**config.mk**
```make
export PLATFORM = asap7
export DESIGN_NAME = alu_multiciclo
export DESIGN_NICKNAME = d
export VERILOG_FILES = /design/src/rtl/alu_multiciclo.sv
export SDC_FILE = /design/constraint.sdc
export NUM_CORES = 1
export LEC_CHECK = 0
export ABC_AREA = 1
export BUFFER_PORTS_ARGS = -buffer_cell BUFx4_ASAP7_75t_R
export CAP_MARGIN = 20
export CORE_UTILIZATION = 45
export CORNER = WC
export DETAILED_ROUTE_END_ITERATION = 6
export PLACE_DENSITY = 0.75
export SLEW_MARGIN = 20
export SYNTH_ARGS = -nofsm -noshare
export SYNTH_HDL_FRONTEND = slang
export SYNTH_SLANG_ARGS = --single-unit
```
**constraint.sdc**
```tcl
# times in ps, capacitances in fF
create_clock -name clock -period 1780 [get_ports clock]
set_input_delay 267 -clock clock [delete_from_list [all_inputs] [get_ports clock]]
set_output_delay 267 -clock clock [all_outputs]
set_load 2 [all_outputs]
```
**src/rtl/alu_multiciclo.sv**
```systemverilog
// rtl/alu_multiciclo.sv - multi-cycle ALU with iterative unsigned multiply/divide
//
// Purpose: executes logic, add/sub, shifts and signed compare in one cycle;
// unsigned multiply (shift-add, LSB first) and divide (restoring, MSB first)
// take LARGURA cycles, one bit per cycle. All outputs are registered.
//
// Ports:
//   clock                  in   clock, rising edge
//   reset_n                in   asynchronous active-low reset
//   inicio                 in   start request, sampled only while idle
//   resultado_alu_control  in   4-bit opcode, sampled with inicio
//   valor1, valor2         in   operands A and B, sampled with inicio
//   resultado_alu          out  registered result
//   resultado_desvio       out  1 for SUB/bne with valor1 != valor2
//   zero                   out  1 when resultado_alu is all zeros
//   ocupado                out  1 while an iterative op is running
//   pronto                 out  one-cycle pulse when outputs update

module alu_multiciclo #(
  parameter int LARGURA = 32,
  parameter int SHW     = $clog2(LARGURA)
) (
  input  logic               clock,
  input  logic               reset_n,
  input  logic               inicio,
  input  logic [3:0]         resultado_alu_control,
  input  logic [LARGURA-1:0] valor1,
  input  logic [LARGURA-1:0] valor2,
  output logic [LARGURA-1:0] resultado_alu,
  output logic               resultado_desvio,
  output logic               zero,
  output logic               ocupado,
  output logic               pronto
);

  localparam int CW = SHW + 1;
  localparam logic [CW-1:0] CNT_INI = CW'(LARGURA);

  localparam logic [3:0] OP_AND  = 4'b0000;
  localparam logic [3:0] OP_OR   = 4'b0001;
  localparam logic [3:0] OP_ADD  = 4'b0010;
  localparam logic [3:0] OP_SLL  = 4'b0011;
  localparam logic [3:0] OP_XOR  = 4'b0100;
  localparam logic [3:0] OP_SRL  = 4'b0101;
  localparam logic [3:0] OP_SUB  = 4'b0110;
  localparam logic [3:0] OP_SLT  = 4'b0111;
  localparam logic [3:0] OP_SRA  = 4'b1000;
  localparam logic [3:0] OP_MULU = 4'b1001;
  localparam logic [3:0] OP_DIVU = 4'b1010;

  typedef enum logic {OCIOSO, CALCULA} estado_t;

  estado_t            estado_q, estado_d;
  logic [CW-1:0]      contador_q, contador_d;
  logic               div_q, div_d;          // 1: DIVU in flight, 0: MULU
  logic [LARGURA-1:0] a_q, a_d;              // MULU: multiplicand; DIVU: dividend/quotient
  logic [LARGURA-1:0] b_q, b_d;              // MULU: multiplier;   DIVU: divisor
  logic [LARGURA-1:0] acc_q, acc_d;          // MULU: product;      DIVU: remainder
  logic [LARGURA-1:0] resultado_q, resultado_d;
  logic               desvio_q, desvio_d;
  logic               zero_q, zero_d;
  logic               ocupado_q, ocupado_d;
  logic               pronto_q, pronto_d;

  logic [SHW-1:0]     shamt;
  logic [LARGURA-1:0] res_simples;

  // Single-cycle result, straight from the inputs.
  always_comb begin
    res_simples = '0;
    shamt       = valor2[SHW-1:0];
    case (resultado_alu_control)
      OP_AND:  res_simples = valor1 & valor2;
      OP_OR:   res_simples = valor1 | valor2;
      OP_XOR:  res_simples = valor1 ^ valor2;
      OP_ADD:  res_simples = valor1 + valor2;
      OP_SUB:  res_simples = valor1 - valor2;
      OP_SLL:  res_simples = valor1 << shamt;
      OP_SRL:  res_simples = valor1 >> shamt;
      OP_SRA:  res_simples = $signed(valor1) >>> shamt;
      OP_SLT:  res_simples = {{(LARGURA-1){1'b0}}, ($signed(valor1) < $signed(valor2))};
      default: res_simples = '0;
    endcase
  end

  logic [LARGURA-1:0] mul_acc;
  logic [LARGURA-1:0] rem_low;
  logic               qbit;
  logic [LARGURA-1:0] rem_new;
  logic [LARGURA-1:0] quoc_new;
  logic [LARGURA-1:0] res_iter;

  // One iteration of shift-add multiply and restoring divide.
  // The shifted partial remainder is LARGURA+1 bits wide; when its top bit
  // (acc_q MSB) is set it exceeds any divisor, so the quotient bit is 1 and
  // the difference still fits in LARGURA bits. A zero divisor always yields
  // quotient bit 1, giving the all-ones result without special casing.
  always_comb begin
    mul_acc  = acc_q + (b_q[0] ? a_q : '0);
    rem_low  = {acc_q[LARGURA-2:0], a_q[LARGURA-1]};
    qbit     = acc_q[LARGURA-1] | (rem_low >= b_q);
    rem_new  = qbit ? (rem_low - b_q) : rem_low;
    quoc_new = {a_q[LARGURA-2:0], qbit};
    res_iter = div_q ? quoc_new : mul_acc;
  end

  always_comb begin
    estado_d    = estado_q;
    contador_d  = contador_q;
    div_d       = div_q;
    a_d         = a_q;
    b_d         = b_q;
    acc_d       = acc_q;
    resultado_d = resultado_q;
    desvio_d    = desvio_q;
    zero_d      = zero_q;
    ocupado_d   = ocupado_q;
    pronto_d    = 1'b0;

    case (estado_q)
      OCIOSO: begin
        if (inicio) begin
          if (resultado_alu_control == OP_MULU || resultado_alu_control == OP_DIVU) begin
            estado_d   = CALCULA;
            contador_d = CNT_INI;
            div_d      = (resultado_alu_control == OP_DIVU);
            a_d        = valor1;
            b_d        = valor2;
            acc_d      = '0;
            ocupado_d  = 1'b1;
          end else begin
            resultado_d = res_simples;
            desvio_d    = (resultado_alu_control == OP_SUB) && (valor1 != valor2);
            zero_d      = (res_simples == '0);
            pronto_d    = 1'b1;
          end
        end
      end
      CALCULA: begin
        contador_d = contador_q - CW'(1);
        if (div_q) begin
          a_d   = quoc_new;
          acc_d = rem_new;
        end else begin
          a_d   = a_q << 1;
          b_d   = b_q >> 1;
          acc_d = mul_acc;
        end
        if (contador_q == CW'(1)) begin
          estado_d    = OCIOSO;
          resultado_d = res_iter;
          desvio_d    = 1'b0;
          zero_d      = (res_iter == '0);
          ocupado_d   = 1'b0;
          pronto_d    = 1'b1;
        end
      end
      default: estado_d = OCIOSO;
    endcase
  end

  always_ff @(posedge clock or negedge reset_n) begin
    if (!reset_n) begin
      estado_q    <= OCIOSO;
      contador_q  <= '0;
      div_q       <= 1'b0;
      a_q         <= '0;
      b_q         <= '0;
      acc_q       <= '0;
      resultado_q <= '0;
      desvio_q    <= 1'b0;
      zero_q      <= 1'b1;
      ocupado_q   <= 1'b0;
      pronto_q    <= 1'b0;
    end else begin
      estado_q    <= estado_d;
      contador_q  <= contador_d;
      div_q       <= div_d;
      a_q         <= a_d;
      b_q         <= b_d;
      acc_q       <= acc_d;
      resultado_q <= resultado_d;
      desvio_q    <= desvio_d;
      zero_q      <= zero_d;
      ocupado_q   <= ocupado_d;
      pronto_q    <= pronto_d;
    end
  end

  assign resultado_alu    = resultado_q;
  assign resultado_desvio = desvio_q;
  assign zero             = zero_q;
  assign ocupado          = ocupado_q;
  assign pronto           = pronto_q;

endmodule
```
## Word level (Yosys, flattened, before mapping)

Index checks and enable logic that the tools add are counted.

- Bits of input ports: 71
- Bits in registers: 140

- Bitwise gates (word level): 5
- Shift operators: 3
- Mux-type cells: 42
- $add $sub $neg: 5
- Magnitude comparators: 2
- Reductions and logical operators: 10
- Equality and inequality tests: 17

Operator list:

| operator | count |
|---|---|
| 32-bit 2-to-1 mux | 14 |
| 32-bit one-hot mux with 9 select lines | 1 |
| 32-bit one-hot mux with 2 select lines | 4 |
| 32-bit adder | 2 |
| 32-bit logical NOT | 2 |
| 32-bit subtractor | 2 |
| 32-bit AND | 1 |
| 32-bit >= comparator | 1 |
| 32-bit less-than comparator | 1 |
| 32-bit != test | 1 |
| 32-bit bitwise OR | 1 |
| 32-bit by 5-bit << shifter with 32-bit output | 1 |
| 32-bit by 5-bit right shift with 32-bit output | 1 |
| 32-bit by 5-bit >>> shifter with 32-bit output | 1 |
| 32-bit XOR | 1 |
| 4-bit by 3-bit == test with 1-bit output, second input constant | 4 |
| 1-bit 2-to-1 mux | 15 |
| 4-bit == test, second input constant | 3 |
| 6-bit 2-to-1 mux | 2 |
| 6-bit one-hot mux with 2 select lines | 1 |
| 3-bit AND reduction | 4 |
| 1-bit one-hot mux with 2 select lines | 5 |
| 4-bit by 2-bit == test with 1-bit output, second input constant | 2 |
| 2-bit != test, second input constant | 4 |
| other kinds (10) | 10 |

## Logic depth before layout (Yosys ltp)

- Depth after elaboration: 6
- Mapped depth: 25
- Depth with buffers taken out: 24

## Worst setup path after synthesis

OpenSTA, ideal clock, no wires.

- Path type: input to register
- Start point: input valor1[3]
- End point: register zero_q (netlist: zero)
- Library setup time: 15.7 ps
- Arrival time: 995.7 ps
- Path slack: 768.7 ps
- Stages: 25
- Cell sequence: BUFx2 > AND2x2 > NOR2x1 > NOR2x1 > INVx1 > NOR2x1 > NAND2x1 > AOI21x1 > OAI21x1 > AO21x1 > AND3x1 > FAx1 > INVx1 > AND3x1 > NOR2x1 > NAND2x1 > NOR3x1 > NAND3x1 > NOR2x1 > NAND3x1 > NOR3x1 > NAND3x1 > NOR3x1 > AOI21x1 > AOI21x1

- Word-level cells in the longest chain between the ends: 6
- Elaborated cells on any way between the ends: 14
- Classes of those cells: 2 x add/sub; 1 x order compare; 3 x shift; 4 x mux; 3 x bitwise; 1 x reduce/logical

Ends and longest elaborated chain:

| item | RTL line | text |
|---|---|---|
| start, declared | 27 | `input logic [LARGURA-1:0] valor1,` |
| 32-bit subtractor (tied with other cells) | 77 | `OP_SUB: res_simples = valor1 - valor2;` |
| 32-bit one-hot mux with 9 select lines (*) | 72 | `case (resultado_alu_control)` |
| 32-bit logical NOT (*) | 134 | `zero_d = (res_simples == '0);` |
| 1-bit 2-to-1 mux (*) | 123 | `if (resultado_alu_control == OP_MULU \|\| resultado_alu_control == OP_DIVU) begin` |
| 1-bit 2-to-1 mux (*) | 122 | `if (inicio) begin` |
| 1-bit one-hot mux with 2 select lines (*) | 120 | `case (estado_q)` |
| end signal, assigned | 184 | `zero_q <= zero_d;` |
| end, declared | 61 | `logic zero_q, zero_d;` |

Every way passes the cells marked *; elsewhere a longest branch is shown, timed or not. The select of a mux whose other input is x is not followed.
A chain may end at the register's enable or synchronous reset.

## Worst setup path after layout

- Start point: input valor2[3]
- End point: register zero_q (netlist: zero)

- Word-level cells in the longest chain between the ends: 6
- Elaborated cells on any way between the ends: 14
- Classes of those cells: 2 x add/sub; 1 x order compare; 3 x shift; 4 x mux; 3 x bitwise; 1 x reduce/logical

Ends and longest elaborated chain:

| item | RTL line | text |
|---|---|---|
| start, declared | 28 | `input logic [LARGURA-1:0] valor2,` |
| 32-bit subtractor (tied with other cells) | 77 |  |
| 32-bit one-hot mux with 9 select lines (*) | 72 |  |
| 32-bit logical NOT (*) | 134 |  |
| 1-bit 2-to-1 mux (*) | 123 |  |
| 1-bit 2-to-1 mux (*) | 122 |  |
| 1-bit one-hot mux with 2 select lines (*) | 120 |  |

Marks and branches as above.

==> reports/results.tsv <==
metric	value	unit
via count	33191	
wire length of the first global-routing pass	16600	um
Yosys cell types	45	
Overflow after GRT	0	
Crit Path Max Fanout	26	
Worst Tran Pin Value	239	ps
Net count, final	3886	
GRT Util Overall	0.135	
WL M4	1840	um
pin count of the biggest net entering global routing	74	
Die Span Y	31.5	um
Seq cells post-synth	140	
TritonCTS clock tree	built	
insertion delay of the later-clocked pin in the worst-skew pair	117	ps
commonest non-fill, non-tap cell in the layout	INVx1	
drt drc	0	
htree depth	4	
Hold Fails Final Rpt	0	
Setup CP Type	primary input to flip-flop	
Avg WL per Cell	2.78	um
CTS max path bufs	2	
max frequency	920	MHz
nature of the critical path endpoint	flip-flop	
1st-iter DRT viols	679	
dpl hpwl	9660	um
Worst Skew	11.2	ps
RSZ-0062 raised after global routing	false	
CTS buffer count	17	
Lkg Pwr	4.19	uW
DRT Pass-1 Iters	6	
Crit path required time	1872	ps
CTS Hold Buffers Added	0	
# rows	108	
Synthesis Warnings	1	
status	finished, final reports clean	
largest area contributor in the netlist	DFFASRHQNx1	
area grow syn2layout	5.88	%
final setup TNS	0	ps
share of layout cells above drive strength 1	0.169	
predominant post-synthesis flop cell	DFFASRHQNx1	
clock sinks	140	
Placer Congestion	0.662	
Syn Area/Cell	0.106	um2
Tightest Hold Check Type	flip-flop to flip-flop	
synth top area cells	DFFASRHQNx1 (14%), OAI21x1 (13%), AOI21x1 (12%)	
normalized max-slew margin	0.254	
clock root cell	BUFx8	
asr flop ratio synth	1.00	
Die Width	31.5	um
CTS resizes	0	
Tcrit/Tclk final	0.611	
Synth top area share	0.136	
commonest cells after routing, fill and taps aside	INVx1 (515), NOR2x1 (505), NAND2x1 (478)	
# IOs	107	
Seq/Total Area, Yosys	0.136	
number of routed nets with antenna violations	0	
CP arrival	1179	ps
clock-pin transition on the worst setup and hold timing paths	21	ps
Pins Over Slew Limit	0	
Max IR drop VDD	1.41	mV
die area	990	um2
WL M3	5520	um
core area	858	um2
postcts setup bufs	0	
Cell Area, Synth	391	um2
PD cells	2310	nW/um2
DR vias/cell	8.11	
Final Setup Violations	0	
final worst path period need	1087	ps
I/O Buffers	106	
Hold WS	82.6	ps
fillcell total	4537	
diode count	0	
max cap viols	0	
Worst setup SP type	primary input	
WL M2	3590	um
initial core utilization	0.455	
Syn Inst Count	3687	
vias in the first global route	28560	
final WL	11400	um
## layer usage
layer / up-vias / track usage / share of wire
M6: 0 / 0 / 0.00026
M7: - / 0 / 0
M5: 4 / 0.0329 / 0.036
M3: 2690 / 0.275 / 0.49
M4: 206 / 0.0351 / 0.16
M2: 18120 / 0.313 / 0.32
M1: 12171 / - / -
## metrics by stage
stage	power [uW]	utilization	worst slack, ps	cells	area, um2
3_3_place_gp	840	0.471	612	4060	404
5_1_grt	985	0.482	683	4094	414
4_1_cts	943	0.481	718	4092	413
2_1_floorplan	759	-	769	3826	397
6_report	954	0.482	693	4094	414
3_5_place_dp	846	0.471	605	4060	404
## path summary, 6_finish.rpt
kind	endpoint	depth (start not counted)	startpoint	slack, ps
max in group asynchronous	zero	2	reset_n	1379
hold reg to reg	resultado_alu[28]	1	resultado_alu[28]	83
setup reg to reg	zero	19	b_q[0]	836
min in group asynchronous	acc_q[31]	1	reset_n	172
hold / removal	resultado_alu[28]	1	resultado_alu[28]	83
setup / recovery	zero	25	valor2[3]	693
## state kept, by name (all words and copies together) (netlist names), 6 cells and up
name,flops
a_q,32
acc_q,32
b_q,32
resultado_alu,32
contador_q,6
## worst max-delay path, cell delays in order
cell and delay, ps:
BUFx4 69, AND2x2 66, NOR2x1 54, NOR2x1 41, INVx1 34, NOR2x1 30
NAND2x1 34, AOI21x1 34, OAI21x1 44, AO21x1 37, AND3x1 46, FAx1 30
INVx1 31, AND3x1 43, NOR2x1 21, NAND2x1 22, NOR3x1 23, NAND3x1 47
NOR2x1 32, NAND3x1 28, NOR3x1 32, NAND3x1 33, NOR3x1 27, AOI21x1 22
AOI21x1 18
## power by group
group	internal (uW)	total [uW]	switching (uW)
clock	55.4	96.0	40.5
combinational	291	698	403
sequential	116	160	43.7
total	462	954	487
## cells in the mapped netlist (6+ instances only)
library cell	instances
XOR2x2	63
NOR2x1	505
INVx1	519
AO221x1	45
DFFASRHQNx1	140
OAI22x1	22
NAND3x1	64
AOI22x1	12
MAJx2	16
AOI211x1	6
AND2x2	182
OR2x2	21
AO22x1	30
XNOR2x2	44
OA21x2	91
INVx2	15
OAI21x1	444
BUFx3	14
AO32x1	8
AO21x1	222
NOR2x2	11
AND3x1	54
OR3x1	43
BUFx2	149
NAND2x2	19
AOI21x1	399
NOR3x1	30
NAND2x1	478
## area by class of cell
cell class	count	area, um2	area share
Sequential cell	140	53.1	0.128
Timing Repair Buffer	138	14.0	0.0337
Inverter	535	23.8	0.0576
Multi-Input combinational cell	2838	300	0.725
Clock inverter	15	3.57	0.00864
Tap cell	271	7.90	0.0191
Tie cell	140	6.12	0.0148
Clock buffer	17	5.31	0.0128
## cell families after synthesis
group,count (synthesis),synth area share
AO/OA/AOI/OAI,1289,0.374
XOR/XNOR,107,0.0439
adder cells (fa/ha/maj),21,0.00799
buffers and inverters,708,0.0965
flip-flops,140,0.136
other,1,0.000112
AND/OR/NAND/NOR,1421,0.341
(Power assumes the default switching activity.)
